**src/rtl/timed_queue.sv**
```systemverilog
// Circular FIFO that tags every entry with the number of enabled edges it has waited.
// Optional build macro TIMED_QUEUE_DROP_OLDEST_EN: a push to a full queue evicts the head.
module timed_queue #(
  parameter int DATA_W = 64,
  parameter int DEPTH  = 4,
  parameter int AGE_W  = 16
) (
  input  logic                       clk,
  input  logic                       rst,
  input  logic                       en,
  input  logic                       push,
  input  logic                       pop,
  input  logic signed [DATA_W-1:0]   data,
  output logic                       push_valid,
  output logic                       pop_valid,
  output logic signed [DATA_W-1:0]   out,
  output logic [AGE_W-1:0]           waited,
`ifdef TIMED_QUEUE_DROP_OLDEST_EN
  output logic                       dropped,
`endif
  output logic [$clog2(DEPTH):0]     count,
  output logic                       full,
  output logic                       empty
);

  localparam int PTR_W = $clog2(DEPTH);
  localparam int CNT_W = PTR_W + 1;
  localparam logic [PTR_W-1:0] PTR_ONE  = PTR_W'(1'b1);
  localparam logic [PTR_W-1:0] PTR_ZERO = {PTR_W{1'b0}};
  localparam logic [CNT_W-1:0] CNT_ONE  = CNT_W'(1'b1);
  localparam logic [CNT_W-1:0] CNT_ZERO = {CNT_W{1'b0}};
  localparam logic [CNT_W-1:0] CNT_FULL = CNT_W'(DEPTH);
  localparam logic [AGE_W-1:0] AGE_ONE  = AGE_W'(1'b1);
  localparam logic [AGE_W-1:0] AGE_ZERO = {AGE_W{1'b0}};
  localparam logic [AGE_W-1:0] AGE_MAX  = {AGE_W{1'b1}};

  // Saturating age increment
  function automatic logic [AGE_W-1:0] age_inc(input logic [AGE_W-1:0] age);
    if (age == AGE_MAX) begin
      return age;
    end else begin
      return age + AGE_ONE;
    end
  endfunction

  logic signed [DATA_W-1:0] mem_r [DEPTH];
  logic [AGE_W-1:0]         age_r [DEPTH];
  logic [PTR_W-1:0]         wr_ptr_r;
  logic [PTR_W-1:0]         rd_ptr_r;
  logic [CNT_W-1:0]         count_r;
  logic                     push_valid_r;
  logic                     pop_valid_r;
  logic signed [DATA_W-1:0] out_r;
  logic [AGE_W-1:0]         waited_r;
`ifdef TIMED_QUEUE_DROP_OLDEST_EN
  logic                     dropped_r;
`endif

  logic                     full_s;
  logic                     empty_s;
  logic                     pop_acc_s;
  logic                     push_acc_s;
  logic                     drop_s;
  logic                     rd_adv_s;
  logic [CNT_W-1:0]         count_nxt_s;
  logic [PTR_W-1:0]         off_s [DEPTH];
  logic                     occ_s [DEPTH];

  assign full_s  = (count_r == CNT_FULL);
  assign empty_s = (count_r == CNT_ZERO);

  // Accept decisions for the current edge
  always_comb begin
    pop_acc_s  = 1'b0;
    push_acc_s = 1'b0;
    drop_s     = 1'b0;
    if (pop && !empty_s) begin
      pop_acc_s = 1'b1;
    end else begin
      pop_acc_s = 1'b0;
    end
    if (push && (!full_s || pop_acc_s)) begin
      push_acc_s = 1'b1;
    end
`ifdef TIMED_QUEUE_DROP_OLDEST_EN
    else if (push) begin
      // full with no pop: evict the head so the new entry fits
      push_acc_s = 1'b1;
      drop_s     = 1'b1;
    end
`endif
    else begin
      push_acc_s = 1'b0;
    end
  end

  // Read pointer movement and next occupancy
  always_comb begin
    rd_adv_s    = pop_acc_s || drop_s;
    count_nxt_s = count_r;
    if (push_acc_s && !rd_adv_s) begin
      count_nxt_s = count_r + CNT_ONE;
    end else if (!push_acc_s && rd_adv_s) begin
      count_nxt_s = count_r - CNT_ONE;
    end else begin
      count_nxt_s = count_r;
    end
  end

  // Slot i is occupied when its distance from the head is below the occupancy
  always_comb begin
    for (int i = 0; i < DEPTH; i++) begin
      off_s[i] = PTR_W'(i) - rd_ptr_r;
      occ_s[i] = ({1'b0, off_s[i]} < count_r);
    end
  end

  // Payload storage; occupancy gates every read so no reset is needed
  always_ff @(posedge clk) begin
    if (rst && en && push_acc_s) begin
      mem_r[wr_ptr_r] <= data;
    end
  end

  // Pointers and occupancy
  always_ff @(posedge clk) begin
    if (!rst) begin
      wr_ptr_r <= PTR_ZERO;
      rd_ptr_r <= PTR_ZERO;
      count_r  <= CNT_ZERO;
    end else if (en) begin
      if (push_acc_s) begin
        wr_ptr_r <= wr_ptr_r + PTR_ONE;
      end
      if (rd_adv_s) begin
        rd_ptr_r <= rd_ptr_r + PTR_ONE;
      end
      count_r <= count_nxt_s;
    end
  end

  // Per-entry wait counters; a freshly written slot restarts at zero
  always_ff @(posedge clk) begin
    if (!rst) begin
      for (int i = 0; i < DEPTH; i++) begin
        age_r[i] <= AGE_ZERO;
      end
    end else if (en) begin
      for (int i = 0; i < DEPTH; i++) begin
        if (push_acc_s && (PTR_W'(i) == wr_ptr_r)) begin
          age_r[i] <= AGE_ZERO;
        end else if (occ_s[i]) begin
          age_r[i] <= age_inc(age_r[i]);
        end
      end
    end
  end

  // Registered result pulses and popped payload
  always_ff @(posedge clk) begin
    if (!rst) begin
      push_valid_r <= 1'b0;
      pop_valid_r  <= 1'b0;
      out_r        <= {DATA_W{1'b0}};
      waited_r     <= AGE_ZERO;
`ifdef TIMED_QUEUE_DROP_OLDEST_EN
      dropped_r    <= 1'b0;
`endif
    end else if (en) begin
      push_valid_r <= push_acc_s;
      pop_valid_r  <= pop_acc_s;
`ifdef TIMED_QUEUE_DROP_OLDEST_EN
      dropped_r    <= drop_s;
`endif
      if (pop_acc_s) begin
        // the pop edge itself counts as one more edge of waiting
        out_r    <= mem_r[rd_ptr_r];
        waited_r <= age_inc(age_r[rd_ptr_r]);
      end
    end
  end

  assign push_valid = push_valid_r;
  assign pop_valid  = pop_valid_r;
  assign out        = out_r;
  assign waited     = waited_r;
  assign count      = count_r;
  assign full       = full_s;
  assign empty      = empty_s;
`ifdef TIMED_QUEUE_DROP_OLDEST_EN
  assign dropped    = dropped_r;
`endif

endmodule

```
**config.mk**
```make
export PLATFORM = ihp-sg13g2
export DESIGN_NAME = timed_queue
export DESIGN_NICKNAME = d
export VERILOG_FILES = /design/src/rtl/timed_queue.sv
export SDC_FILE = /design/constraint.sdc
export NUM_CORES = 1
export LEC_CHECK = 0
export BUFFER_PORTS_ARGS = -buffer_cell sg13g2_buf_1
export CORE_MARGIN = 25
export CORE_UTILIZATION = 40
export DETAILED_ROUTE_END_ITERATION = 7
export PLACE_DENSITY = 0.57
export SETUP_SLACK_MARGIN = 0.5
export SLEW_MARGIN = 20
export SYNTH_ARGS = -nofsm -noshare
export SYNTH_HDL_FRONTEND = slang
export SYNTH_SLANG_ARGS = --single-unit
```
**constraint.sdc**
```tcl
create_clock -name clk -period 1.7 [get_ports clk]
set_clock_uncertainty 0.1 [all_clocks]
set_input_delay 0.255 -clock clk [delete_from_list [all_inputs] [get_ports clk]]
set_output_delay 0.255 -clock clk [all_outputs]
set_load 0.005 [all_outputs]
```
**ihp-sg13g2_excerpts/config.mk**
```make
# From ihp-sg13g2/config.mk (excerpt)
# The design's config.mk overrides what is set with ?=.
export DONT_USE_CELLS += \
sg13g2_lgcp_1 \
sg13g2_sighold \
sg13g2_slgcp_1 \
sg13g2_dfrbp_2
export CORE_MARGIN ?= 17.5
export PLACE_DENSITY ?= 0.65
export MIN_ROUTING_LAYER    ?= Metal2
export MAX_ROUTING_LAYER    ?= Metal5
```
**ihp-sg13g2_excerpts/tech.lef**
```lef
# From ihp-sg13g2/lef/sg13g2_tech.lef (excerpt)
LAYER Metal1
  TYPE ROUTING ;
  DIRECTION HORIZONTAL ;
  PITCH 0.42 ;
  WIDTH 0.16 ;
END Metal1
LAYER Metal2
  TYPE ROUTING ;
  DIRECTION VERTICAL ;
  PITCH 0.48 ;
  WIDTH 0.20 ;
END Metal2
LAYER Metal3
  TYPE ROUTING ;
  DIRECTION HORIZONTAL ;
  PITCH 0.42 ;
  WIDTH 0.20 ;
END Metal3
LAYER Metal4
  TYPE ROUTING ;
  DIRECTION VERTICAL ;
  PITCH 0.48 ;
  WIDTH 0.20 ;
END Metal4
LAYER Metal5
  TYPE ROUTING ;
  DIRECTION HORIZONTAL ;
  PITCH 0.42 ;
  WIDTH 0.20 ;
END Metal5
# From ihp-sg13g2/lef/sg13g2_stdcell.lef (excerpt)
SITE CoreSite
  CLASS CORE ;
  SIZE 0.48 BY 3.78 ;
END CoreSite
```
**ihp-sg13g2_excerpts/setRC.tcl**
```tcl
# From ihp-sg13g2/setRC.tcl (excerpt)
# kohm/um and pF/um, for estimates until the routed wires are extracted.
set_layer_rc -layer Metal2 -resistance 2.53519E-03 -capacitance 1.69121E-04
set_layer_rc -layer Metal3 -resistance 1.54329E-03 -capacitance 1.82832E-04
set_layer_rc -layer Metal4 -resistance 6.31424E-04 -capacitance 1.66454E-04
set_layer_rc -layer Metal5 -resistance 6.84051E-04 -capacitance 8.57431E-05
set_wire_rc -signal -resistance 2.07259E-03 -capacitance 1.73072E-04
set_wire_rc -clock -resistance 2.48603E-03 -capacitance 1.44812E-04
```
**ihp-sg13g2_excerpts/cells.lib**
```liberty
/* Excerpt of the cell library that the flow read, with its values unchanged. It holds, for a
   selection of cell families, the type with the most total area after synthesis (run 1). Some cells
   of the worst setup path after synthesis (run 1) are included. Delay tables are given for some
   arcs of that path. Other cells, attributes and tables are omitted. */
/* ihp-sg13g2/lib/sg13g2_stdcell_typ_1p20V_25C.lib */
library (sg13g2_stdcell_typ_1p20V_25C) {
  delay_model : table_lookup;
  capacitive_load_unit (1,pf);
  leakage_power_unit : "1pW";
  time_unit : "1ns";
  voltage_unit : "1V";
  input_threshold_pct_fall : 50;
  input_threshold_pct_rise : 50;
  nom_temperature : 25;
  nom_voltage : 1.2;
  output_threshold_pct_fall : 50;
  output_threshold_pct_rise : 50;
  slew_lower_threshold_pct_fall : 20;
  slew_lower_threshold_pct_rise : 20;
  slew_upper_threshold_pct_fall : 80;
  slew_upper_threshold_pct_rise : 80;
  operating_conditions (sg13g2_stdcell_typ_1p20V_25C) {
    process : 1;
    temperature : 25;
    voltage : 1.2;
  }
  lu_table_template (TIMING_DELAY_7x7ds1) {
    variable_1 : input_net_transition;
    variable_2 : total_output_net_capacitance;
  }
  cell (sg13g2_a21oi_1) {
    area : 9.072;
    pin (Y) {
      direction : "output";
      function : "!((A1*A2)+B1)";
      timing () {
        related_pin : "A2";
        timing_sense : negative_unate;
        timing_type : combinational;
        cell_rise (TIMING_DELAY_7x7ds1) {
          index_1 ("0.0186, 0.0966, 0.174, 0.3294, 0.6408, 1.263, 2.5074");
          index_2 ("0.001, 0.0234, 0.039, 0.0648, 0.108, 0.18, 0.3");
          values ( \
            "0.0549455, 0.186451, 0.276798, 0.42621, 0.675843, 1.09195, 1.7847", \
            "0.0831245, 0.219637, 0.310125, 0.459486, 0.709508, 1.12567, 1.81979", \
            "0.100136, 0.247476, 0.338835, 0.488364, 0.738427, 1.15533, 1.84734", \
            "0.12236, 0.296557, 0.393826, 0.546295, 0.796906, 1.21322, 1.90683", \
            "0.149599, 0.375366, 0.487611, 0.654506, 0.914106, 1.33362, 2.02739", \
            "0.180584, 0.486707, 0.627909, 0.826543, 1.11728, 1.56075, 2.26428", \
            "0.221985, 0.635455, 0.826465, 1.08257, 1.43728, 1.94731, 2.70578" \
          );
        }
      }
    }
    pin (A1) {
      direction : "input";
      capacitance : 0.00301392;
    }
    pin (A2) {
      direction : "input";
      capacitance : 0.00304949;
    }
    pin (B1) {
      direction : "input";
      capacitance : 0.00287829;
    }
  }
  cell (sg13g2_dfrbpq_1) {
    area : 48.9888;
    cell_leakage_power : 510.516;
    pin (Q) {
      direction : "output";
      function : "IQ";
      timing () {
        related_pin : "CLK";
        timing_sense : non_unate;
        timing_type : rising_edge;
        cell_fall (TIMING_DELAY_7x7ds1) {
          index_1 ("0.0186, 0.0966, 0.174, 0.3294, 0.6408, 1.263, 2.5074");
          index_2 ("0.001, 0.0234, 0.039, 0.0648, 0.108, 0.18, 0.3");
          values ( \
            "0.154285, 0.209118, 0.243731, 0.300859, 0.396453, 0.555453, 0.820278", \
            "0.191894, 0.246853, 0.281603, 0.338701, 0.434144, 0.593605, 0.857955", \
            "0.217177, 0.272107, 0.306819, 0.363899, 0.459339, 0.618299, 0.883161", \
            "0.253708, 0.308658, 0.343414, 0.400468, 0.495945, 0.654813, 0.919667", \
            "0.304544, 0.359502, 0.394272, 0.451322, 0.546755, 0.705678, 0.97054", \
            "0.373717, 0.428682, 0.463415, 0.520528, 0.615938, 0.774976, 1.03977", \
            "0.460282, 0.51517, 0.549932, 0.607023, 0.702482, 0.861511, 1.12629" \
          );
        }
      }
    }
    pin (CLK) {
      direction : "input";
      capacitance : 0.00276968;
    }
    pin (D) {
      direction : "input";
      capacitance : 0.00141962;
    }
    pin (RESET_B) {
      direction : "input";
      capacitance : 0.00508666;
    }
    ff (IQ,IQN) {
      clear : "RESET_B'";
      clocked_on : "CLK";
      next_state : "D";
    }
  }
  cell (sg13g2_mux2_1) {
    area : 18.144;
    cell_leakage_power : 246.339;
    pin (X) {
      direction : "output";
      function : "(!S*A0)+(S*A1)";
    }
    pin (A0) {
      direction : "input";
      capacitance : 0.00278055;
    }
    pin (A1) {
      direction : "input";
      capacitance : 0.00288461;
    }
    pin (S) {
      direction : "input";
      capacitance : 0.00505031;
    }
  }
  cell (sg13g2_nand2_1) {
    area : 7.2576;
    cell_leakage_power : 81.2456;
    pin (Y) {
      direction : "output";
      function : "!(A*B)";
    }
    pin (A) {
      direction : "input";
      capacitance : 0.00288593;
    }
    pin (B) {
      direction : "input";
      capacitance : 0.00297812;
    }
  }
  cell (sg13g2_nor2_2) {
    area : 10.8864;
    pin (Y) {
      direction : "output";
      function : "!(A+B)";
      timing () {
        related_pin : "B";
        timing_sense : negative_unate;
        timing_type : combinational;
        cell_fall (TIMING_DELAY_7x7ds1) {
          index_1 ("0.0186, 0.0966, 0.174, 0.3294, 0.6408, 1.263, 2.5074");
          index_2 ("0.001, 0.0234, 0.039, 0.0648, 0.108, 0.18, 0.3");
          values ( \
            "0.0197571, 0.0476104, 0.0650549, 0.0937577, 0.141823, 0.221673, 0.354802", \
            "0.0386333, 0.0870498, 0.10944, 0.141944, 0.191559, 0.271936, 0.405015", \
            "0.0485818, 0.112864, 0.141504, 0.180362, 0.23623, 0.320312, 0.454285", \
            "0.060578, 0.150354, 0.188545, 0.239802, 0.308881, 0.40617, 0.549165", \
            "0.0757694, 0.202549, 0.257308, 0.327136, 0.420615, 0.5438, 0.714947", \
            "0.0931214, 0.270547, 0.349765, 0.451501, 0.580804, 0.751288, 0.973879", \
            "0.108972, 0.352664, 0.46555, 0.612956, 0.803258, 1.04346, 1.35258" \
          );
        }
      }
    }
    pin (A) {
      direction : "input";
      capacitance : 0.00580332;
    }
    pin (B) {
      direction : "input";
      capacitance : 0.00560432;
    }
  }
}
```
**Cells and area after synthesis (run 1), for the excerpt's cell types**

Cells by type:

| cell | number | total area (µm²) |
|---|---|---|
| dfrbpq_1 | 411 | 20134.4 |
| mux2_1 | 258 | 4681.2 |
| nand2_1 | 190 | 1378.9 |
| a21oi_1 | 126 | 1143.1 |
| nor2_2 | 1 | 10.9 |
| other types (31) | 658 | 8717.3 |
| all cells | 1644 | 36065.8 |

**Worst setup path after synthesis (run 1), arc by arc**

No wires, ideal clock.

- Kind: register -> register
- Launch clock arrival: 0.0000 ns

Arcs:

| cell | pins | edges | input slew (ns) | fanout | load capacitance (pF) | arc delay (ns) | output arrival (ns) |
|---|---|---|---|---|---|---|---|
| dfrbpq_1 | CLK to Q | rise to fall | 0.0000 | 1 | 0.0084 | 0.1635 | 0.1635 |
| buf_8 | A to X | fall to fall | 0.0358 | 7 | 0.0467 | 0.0874 | 0.2509 |
| buf_8 | A to X | fall to fall | 0.0334 | 10 | 0.0650 | 0.0927 | 0.3435 |
| mux4_1 | S0 to X | fall to rise | 0.0399 | 2 | 0.0082 | 0.2119 | 0.5554 |
| and4_1 | C to X | rise to rise | 0.0551 | 1 | 0.0087 | 0.1776 | 0.7330 |
| buf_8 | A to X | rise to rise | 0.0610 | 9 | 0.0292 | 0.0876 | 0.8206 |
| nand4_1 | A to Y | rise to fall | 0.0299 | 1 | 0.0036 | 0.0814 | 0.9020 |
| buf_4 | A to X | fall to fall | 0.0794 | 5 | 0.0171 | 0.1029 | 1.0049 |
| nor2_1 | A to Y | fall to rise | 0.0300 | 1 | 0.0039 | 0.0623 | 1.0671 |
| buf_4 | A to X | rise to rise | 0.0536 | 9 | 0.0298 | 0.1133 | 1.1804 |
| nor2_2 | B to Y | rise to fall | 0.0476 | 6 | 0.0182 | 0.0541 | 1.2345 |
| a21oi_1 | A2 to Y | fall to rise | 0.0488 | 1 | 0.0014 | 0.0683 | 1.3028 |

- Data arrival time: 1.3028 ns
- Required time: 1.4764 ns
- Slack: 0.1736 ns

==> metrics.csv, run 1 <==
metric,value,unit
min Tclk post-route,1.50,ns
ANT cells,0,
area share of the largest cell type after synthesis,55.8,%
cell taking the most area after synthesis,dfrbpq_1,
Metal3 routed WL,32400,µm
setup TNS,0,ns
vias,13900,
DR iter-0 viols,617,
CTS buffer count,61,
Row Count,79,
Tot GR Track Use,7.53,%
"commonest non-fill, non-tap cell in the layout",tiehi,
n_taps,0,
post-synthesis sequential area ratio,55.8,%
WS Path Type,reg2reg,
Die Area,123000,µm²
Die Ht,350,µm
max-cap viol count,0,
Worst path most repeated cell,o21ai_1,
drt wl/cell,29.5,µm
Most used DFF post-synth,dfrbpq_1,
CTS hold repair buffers,0,
Worst setup EP type,register,
cells taking the most area after synthesis,"dfrbpq_1 (56%), mux2_1 (13%), mux4_1 (8.5%), nand2_1 (3.8%), a21oi_1 (3.2%)",
Final Cycle Share,88.2,%
r2r startpoint,age_r[3][12],
slew of the pin with the lowest slew margin,0.280,ns
Worst slew margin,88.8,%
# DRC,0,
WHS Endpoint,mem_r[0][10],
initial antenna violation count,0,
largest net degree at the start of global routing,9,
R2R Setup Slk,0.20,ns
Lkg Pwr,2910,nW
WHS,0.0986,ns
GP Congestion,0.507,
Die Wd,350,µm
Seq cells post-synth,411,
drt first pass iters,4,
CP Cell Sequence,nand2_1 -> nor4_2 -> nand4_1 -> buf_2 -> a221oi_1 -> buf_4 -> buf_8 -> o21ai_1 -> o21ai_1,
"commonest cells after routing, fill and taps aside","tiehi (411), dfrbpq_1 (385), buf_1 (282), mux2_1 (258), buf_16 (157)",
I/O Buffers,155,
Hold WC Path Type,in2reg,
Mapped Area,36100,µm²
routed vias/inst,5.70,
CP peak stage delay,0.20,ns
Synth cell types,36,
number of I/O pins,156,
FMAX,667,MHz
maximum vdd drop,0.00929,V
initial core utilization,40.3,%
DRT Metal2 WL,38400,µm
H-tree depth,3,
final setup fails,0,
Metal4 wire len,1110,µm
Mapped Cells,1644,
CTS Sinks,411,
CP Data Required Time,1.76,ns
Crit Reg-Reg Endpoint,age_r[3][1],
Worst path slowest cell,nor4_2,
RSZ-0062 raised after global routing,true,
clock latency on the worst-skew pair,0.29,ns
Worst-path clk slew,0.03,ns
fill count,4575,
highest routed layer,Metal4,
DPL Wire Length,54100,µm
final wirelength,71900,µm
CTS tree,built,
critical path arrival,1.56,ns
fin. max-slew vios,0,
Worst setup SP type,register,
ratio of cells with drive above 1 in the final layout,21.8,%
Avg Inst Size Synth,21.9,µm²
hold_sp,data[10],
vias in the first global route,14800,
YS warnings,1,
global route overflow,0,
status,completed,
DRT antenna net count,0,
Core Region,89400,µm²
Cell Pwr Density,519,nW/µm²
Hold Crit Depth,2,
Crit Path Max Fanout,8,
first-pass GRT wire length,108000,µm
CTS Root Cell,buf_16,
Nets,2508,
CTS max path bufs,3,
final hold viol count,0,
max-fanout violation count,0,
path depth of the worst reg2reg path,9,
Area growth syn-to-layout,37.4,%
[area by class of cell]
| cell class | instances | area [µm²] | area share [%] |
|---|---|---|---|
| Multi-Input combinational cell | 1000 | 14700 | 29.7 |
| Clock buffer | 66 | 2990 | 6.04 |
| Tie cell | 411 | 2980 | 6.02 |
| Timing Repair Buffer | 503 | 8400 | 16.9 |
| Inverter | 51 | 290 | 0.586 |
| Sequential cell | 411 | 20200 | 40.7 |
[cells in the mapped netlist (2+ instances only)]
cell type / number
dfrbpq_1: 411
mux2_1: 258
nand2_1: 190
a21oi_1: 126
buf_1: 82
mux4_1: 80
o21ai_1: 65
inv_1: 51
buf_2: 46
buf_4: 43
nand3_1: 42
nor2_1: 41
nand4_1: 24
a22oi_1: 23
nor3_1: 23
a21o_1: 20
and2_1: 16
xnor2_1: 14
nand2b_1: 11
buf_8: 10
nor2b_1: 10
or2_1: 10
xor2_1: 10
and3_1: 9
and4_1: 6
nor4_1: 6
a221oi_1: 3
nor4_2: 3
or3_1: 3
nand3b_1: 2
[kinds of logic after synthesis]
kind of cell,Yosys count,share of synthesized area [%]
xor gates and xnor gates,24,0.966
muxes,338,21.4
other,1,0.0201
DFF,411,55.8
and+or+nand+nor,400,9.43
buffers and inverters,232,5.96
AOI/OAI and AO/OA,238,6.36
[power by group]
| part | switching (W) | internal [W] |
|---|---|---|
| Combinational | 0.000810 | 0.00130 |
| Sequential | 0.000411 | 0.0147 |
| Clock | 0.00290 | 0.00564 |
| Total | 0.00412 | 0.0216 |
[state kept, by name, indices dropped and copies added, names as in the netlist, named ones only]
register and cells:
pop_valid 1, push_valid 1, age_r 64, waited 16, out 64, mem_r 256, wr_ptr_r 2, count 3
rd_ptr_r 2
[how the worst max path moves through the flow]
stage | startpoint | to | slack (ns) | cells past startpoint
after floorplan | register | waited[10] | 0.25 | 11
after global placement | push | mem_r[3][51] | 0.06 | 9
after detailed placement | push | mem_r[0][8] | 0.05 | 10
after CTS | age_r[0][2] | age_r[0][5] | 0.20 | 7
after global routing | age_r[3][2] | age_r[3][11] | 0.1 | 10
final | age_r[3][12] | age_r[3][1] | 0.20 | 9
[what timing repair did]
| action | in CTS | in global routing |
|---|---|---|
| setup buffers | 87 | 51 |
| resized for setup | 384 | 207 |
| pin swaps | 73 | 94 |
| setup endpoints to repair | 408 | 409 |
[worst max-delay path: cells and delay by family, from the launching register on]
kind | cells | cell delay (ns)
buf+inv | 3 | 0.39
flops | 1 | 0.18
compound gates | 3 | 0.24
simple gates | 3 | 0.46
[per-stage QoR]
stage                     total power [W]  utilization [%]  cells  setup WS (ns)  area, µm²
final                              0.0257             55.4   2442          0.200      49600
after global routing               0.0265             55.4   2442         0.0951      49600
after CTS                          0.0257             53.4   2391          0.197      47800
after detailed placement           0.0169             45.4   2238         0.0453      40600
after global placement             0.0169             45.4   2238         0.0567      40600
after floorplan                    0.0164                -   2054          0.252      40200
[per-layer routing]
layer | vias up | GRT usage [%]
Metal1 | 7388 | -
Metal2 | 6325 | 17.9
Metal3 | 211 | 12.6
Metal4 | 0 | 0.104
Metal5 | - | 0
Power figures use the tool's default switching activity.
==> run 2, diff against run 1 <==
CORE_MARGIN = not set   (was 25)
HOLD_SLACK_MARGIN = 0.06   (was not set)
==> run 2 against run 1 <==
Final cell count up 1.7%. Maximum frequency down 0.42%. Largest power group unchanged. First-iteration DRC count up 9.9%. Highest routed layer is now Metal5. Design area up 0.65%. Core utilization up 0.27 points. Die area down 8.4%. Sequential share of layout area down 0.24 points. Non-clock buffer count up 42.
==> metrics.csv, run 2 (synthesis results as in run 1) <==
metric,value,unit
status,completed,
vias in the first global route,15000,
DPL Wire Length,51700,µm
vias,14000,
Top delay family on crit path,simple AND/OR/NAND/NOR gates,
Multi-input gate area,14800,µm²
ANT cells,0,
setup TNS,0,ns
max-cap viol count,0,
n_taps,0,
Biggest register,mem_r,
Worst setup EP type,register,
WS Path Type,reg2reg,
CP Data Required Time,1.77,ns
CTS max path bufs,3,
drt wl/cell,28.6,µm
final wirelength,71000,µm
CTS buffer count,61,
Die Area,112000,µm²
Worst slew margin,90.0,%
largest net degree at the start of global routing,9,
CP Buf/Inv Count,4,
Die Ht,335,µm
slew of the pin with the lowest slew margin,0.251,ns
CTS Sinks,411,
CTS tree,built,
Hold Crit Depth,2,
FF+latch area,20200,µm²
first-pass GRT wire length,108000,µm
Worst path slowest cell,mux4_1,
Worst path most repeated cell,buf_8,
maximum vdd drop,0.0161,V
CTS Root Cell,buf_16,
WHS Endpoint,mem_r[1][16],
Row Count,79,
Area growth syn-to-layout,38.3,%
Hold WC Path Type,in2reg,
Die Wd,335,µm
clock latency on the worst-skew pair,0.29,ns
WHS,0.104,ns
final hold viol count,0,
initial antenna violation count,1,
Nets,2550,
hold_sp,data[16],
CP Cell Sequence,buf_16 -> buf_8 -> mux4_1 -> and2_2 -> nand4_1 -> buf_4 -> nor2_2 -> buf_8 -> nor3_2 -> nor2_1,
drt first pass iters,4,
Tot GR Track Use,8.11,%
path depth of the worst reg2reg path,10,
Worst-path clk slew,0.03,ns
routed vias/inst,5.62,
ratio of cells with drive above 1 in the final layout,21.5,%
GP Congestion,0.506,
fin. max-slew vios,0,
max FFs per register,256,
global route overflow,0,
Crit Reg-Reg Endpoint,waited[3],
Final Cycle Share,88.6,%
I/O Buffers,155,
max-fanout violation count,0,
DR iter-0 viols,678,
fill count,4524,
initial core utilization,40.3,%
FMAX,664,MHz
H-tree depth,3,
Lkg Pwr,2910,nW
CP peak stage delay,0.22,ns
Crit Path Max Fanout,8,
RSZ-0062 raised after global routing,true,
DRT antenna net count,0,
Worst setup SP type,register,
"commonest cells after routing, fill and taps aside","tiehi (411), dfrbpq_1 (379), buf_1 (298), mux2_1 (258), buf_16 (149)",
Cell Pwr Density,516,nW/µm²
min Tclk post-route,1.51,ns
critical path arrival,1.57,ns
Core Region,89600,µm²
final setup fails,0,
R2R Setup Slk,0.19,ns
"commonest non-fill, non-tap cell in the layout",tiehi,
# DRC,0,
number of I/O pins,156,
## run 2: cell count changes in the layout (fill, tap and decap cells not counted), moves of 4 or more
cell | previous run | this run
dlygate4sd3_1 | 0 | 37
buf_1 | 282 | 298
buf_16 | 157 | 149
a21oi_1 | 47 | 41
a21oi_2 | 80 | 86
dfrbpq_1 | 385 | 379
dfrbpq_2 | 26 | 32
buf_8 | 67 | 63
## run 2: cell type report
type | instances | area share, %
clock buffer | 66 | 6.00
sequential | 411 | 40.5
timing repair buffer | 545 | 17.4
tie | 411 | 5.98
inverter | 51 | 0.575
multi-input combinational | 1000 | 29.6
## run 2: how the worst max path moves through the flow
stage                     start      endpoint  slack (ns)  cells after the start
floorplan              register    waited[10]        0.25                     11
global placement       register     waited[8]         0.1                      9
detailed placement     register     waited[5]        0.03                      9
CTS                 age_r[3][3]  age_r[3][13]        0.22                      8
global route           register    waited[10]        0.15                      9
finish                 register     waited[3]        0.19                     10
## run 2: power breakdown
group,internal (W),total (W),switching (W)
Combinational,0.00132,0.00213,0.000814
Clock,0.00564,0.00852,0.00289
Sequential,0.0147,0.0151,0.000414
Total,0.0216,0.0258,0.00412
## run 2: per-layer routing
metal / vias to the layer above / global-route usage, % / wire length [µm] / share of wire [%]
Metal1: 7459 / - / - / -
Metal2: 6312 / 19.9 / 39200 / 55
Metal3: 189 / 13.0 / 30500 / 43
Metal4: 6 / 0.169 / 1270 / 1.8
Metal5: - / 0 / 19 / 0.027
## run 2: stage by stage
step	power (W)	cell area, µm²	std cells	utilization [%]	setup slack [ns]
global route	0.0265	49900	2484	55.7	0.148
floorplan	0.0164	40200	2054	-	0.252
global placement	0.0169	40800	2231	45.5	0.0967
detailed placement	0.0169	40800	2232	45.5	0.0348
CTS	0.0258	48200	2446	53.8	0.216
finish	0.0258	49900	2484	55.7	0.194
## run 2: what timing repair did
item                                    in CTS  in global routing
hold buffers                                36                  1
setup buffers                              112                 37
endpoints found under the hold margin       89                  1
pin swaps                                   75                 98
endpoints found under the setup margin     409                410
gates resized for setup                    345                197
## run 2: worst register-to-register path, delay by kind of cell (launching register included)
| family | cells | stage delay [ns] |
|---|---|---|
| flops | 1 | 0.20 |
| buf+inv | 4 | 0.40 |
| mux | 1 | 0.22 |
| simple gates | 5 | 0.46 |
==> run 3, diff against run 2 <==
ABC_AREA = 1   (was not set)
==> run 3 against run 2 <==
The run now ends with negative setup slack unresolved. Maximum frequency down 25%. Global-route usage up 0.76 points. Core utilization up 2.7 points. Sequential share of layout area down 1.3 points. Non-clock buffer count up 281. Final cell count up 39%. Die area down 0.72%. Synthesized cell count up 40%. Combinational power up 31%. Wire length up 11%. Clock power about the same. Critical path type unchanged. Largest cell class unchanged.
==> metrics.csv, run 3 <==
metric,value,unit
Metal3 routed WL,33200,µm
Mapped Area,35800,µm²
cell with the most instances after synthesis,o21ai_1,
Mapped Cells,2305,
Biggest register,mem_r,
Cell Pwr Density,519,nW/µm²
cell taking the most area after synthesis,dfrbpq_1,
vias in the first global route,18300,
vias,18200,
compound-gate portion of the synthesized area,21.3,%
Area growth syn-to-layout,43.7,%
# DRC,0,
Die Ht,334,µm
drt wl/cell,22.8,µm
max-fanout violation count,0,
clock latency on the worst-skew pair,0.29,ns
CTS Sinks,411,
Worst setup EP type,register,
WS Path Type,reg2reg,
largest net degree at the start of global routing,9,
initial antenna violation count,0,
H-tree depth,3,
post-synthesis xor/xnor area fraction,0.122,%
post-route insts no fill,3446,
critical path arrival,2.08,ns
Worst setup SP type,register,
Nets,3512,
largest family of logic cells by synthesized area,compound AO/OA/AOI/OAI gates,
mux cell area share after synthesis,0,%
Post-synth top cells,"o21ai_1 (453), dfrbpq_1 (411), a21oi_1 (337)",
max-cap viol count,0,
Layout Utilization,58.4,%
Most used DFF post-synth,dfrbpq_1,
Worst slew margin,88.6,%
DPL Wire Length,56700,µm
GP Congestion,0.498,
area share of the largest cell type after synthesis,56.3,%
DRT Metal2 WL,42800,µm
I/O Buffers,155,
ratio of cells with drive above 1 in the final layout,16.7,%
Core Region,88000,µm²
fin. max-slew vios,0,
Worst-path clk slew,0.03,ns
DRT antenna net count,0,
first-pass GRT wire length,120000,µm
CP Data Required Time,1.76,ns
final hold viol count,0,
number of I/O pins,156,
GR peak layer,Metal2,
Die Wd,334,µm
ANT cells,0,
GR Util Metal2,21.9,%
drt first pass iters,5,
failing checks,negative setup slack,
status,finished with violations,
n_taps,0,
"commonest non-fill, non-tap cell in the layout",buf_1,
max FFs per register,256,
final setup fails,80,
Die Area,112000,µm²
global route overflow,0,
Crit Path Max Fanout,3,
Seq cells post-synth,411,
simple-gate area share of the yosys netlist,13.8,%
FMAX,496,MHz
Row Count,78,
"worst slack, placed",-0.209,ns
Final Cycle Share,119,%
Hold WC Path Type,in2reg,
RSZ-0062 raised after global routing,true,
fin area,51400,µm²
Tot GR Track Use,8.87,%
Lkg Pwr,2670,nW
CTS buffer count,61,
Metal3 Resource Use GR,14.0,%
Metal4 wire len,2580,µm
cells taking the most area after synthesis,"dfrbpq_1 (56%), o21ai_1 (11%), a21oi_1 (8.5%), nand2_1 (5.1%), nor2_1 (4.5%)",
worst setup margin,-0.318,ns
post-synthesis sequential area ratio,56.3,%
Avg Inst Size Synth,15.5,µm²
initial core utilization,40.6,%
min Tclk post-route,2.02,ns
Metal4 Resource Use GR,0.338,%
dpl cell area,42400,µm²
CTS Root Cell,buf_16,
"commonest cells after routing, fill and taps aside","buf_1 (555), o21ai_1 (453), tiehi (411), dfrbpq_1 (398), a21oi_1 (267)",
routed vias/inst,5.30,
Synth cell types,34,
YS warnings,1,
CTS max path bufs,3,
final wirelength,78500,µm
DR iter-0 viols,752,
maximum vdd drop,0.00936,V
slew of the pin with the lowest slew margin,0.287,ns
Post-Place Cells,3137,
CTS tree,built,
run 3: layout make-up:
cell class | instances | area, µm²
clock buffers | 66 | 2990
fillers | 4707 | 36600
inverters | 282 | 1630
multi-input cells | 1450 | 13400
flip-flops and latches | 411 | 20200
tie cells | 411 | 2980
repair buffers | 826 | 10300
run 3: critical path, cell delays in order, from the launching register on:
cell      delay, ns
dfrbpq_2       0.20
nand2_2        0.06
inv_2          0.04
buf_1          0.07
buf_1          0.07
buf_1          0.08
buf_1          0.07
buf_1          0.07
buf_1          0.06
buf_1          0.07
buf_2          0.08
buf_2          0.07
buf_2          0.06
buf_2          0.07
buf_2          0.08
buf_2          0.08
buf_2          0.08
buf_2          0.07
buf_2          0.07
buf_2          0.07
buf_2          0.07
buf_2          0.07
a21oi_2        0.06
nor2_2         0.06
run 3: what timing repair did:
item,CTS,global route
pin swaps,63,60
setup buffers,169,49
hold endpoints to repair,46,0
gates resized for setup,249,263
setup endpoints to repair,411,411
hold buffers,25,0
run 3: per-stage QoR:
step           hold slack, ns  setup TNS [ns]  total power (W)
2_1_floorplan           0.166           -4.82           0.0168
3_3_place_gp            0.173           -2.84           0.0175
3_5_place_dp            0.177           -5.55           0.0176
4_1_cts                0.0610           -3.52           0.0265
5_1_grt                0.0689          -18.19           0.0276
6_report                0.110           -8.76           0.0267
run 3: routing by layer:
metal,vias to the layer above,part of all wire [%]
Metal4,4,3.3
Metal2,8085,54
Metal3,360,42
Metal5,-,0.0051
Metal1,9798,-
run 3: where the power goes:
part	switching [W]	total [W]	internal (W)
Combinational	0.00150	0.00280	0.00130
Sequential	0.000471	0.0153	0.0149
Clock	0.00291	0.00855	0.00564
run 3: final timing paths:
path                             startpoint           end  slack [ns]  depth (start not counted)
worst max-delay path            age_r[1][0]   age_r[1][2]       -0.32                         23
worst min-delay path               data[37]  mem_r[1][37]        0.11                          3
worst max register to register  age_r[1][0]   age_r[1][2]       -0.32                         23
worst min register to register      out[20]       out[20]        0.18                          2
run 3: cell families after synthesis:
kind of cell	Yosys count
AO/OA/AOI/OAI	828
AND/OR/NAND/NOR	619
buffers and inverters	443
flip-flops	411
XOR/XNOR	3
other	1
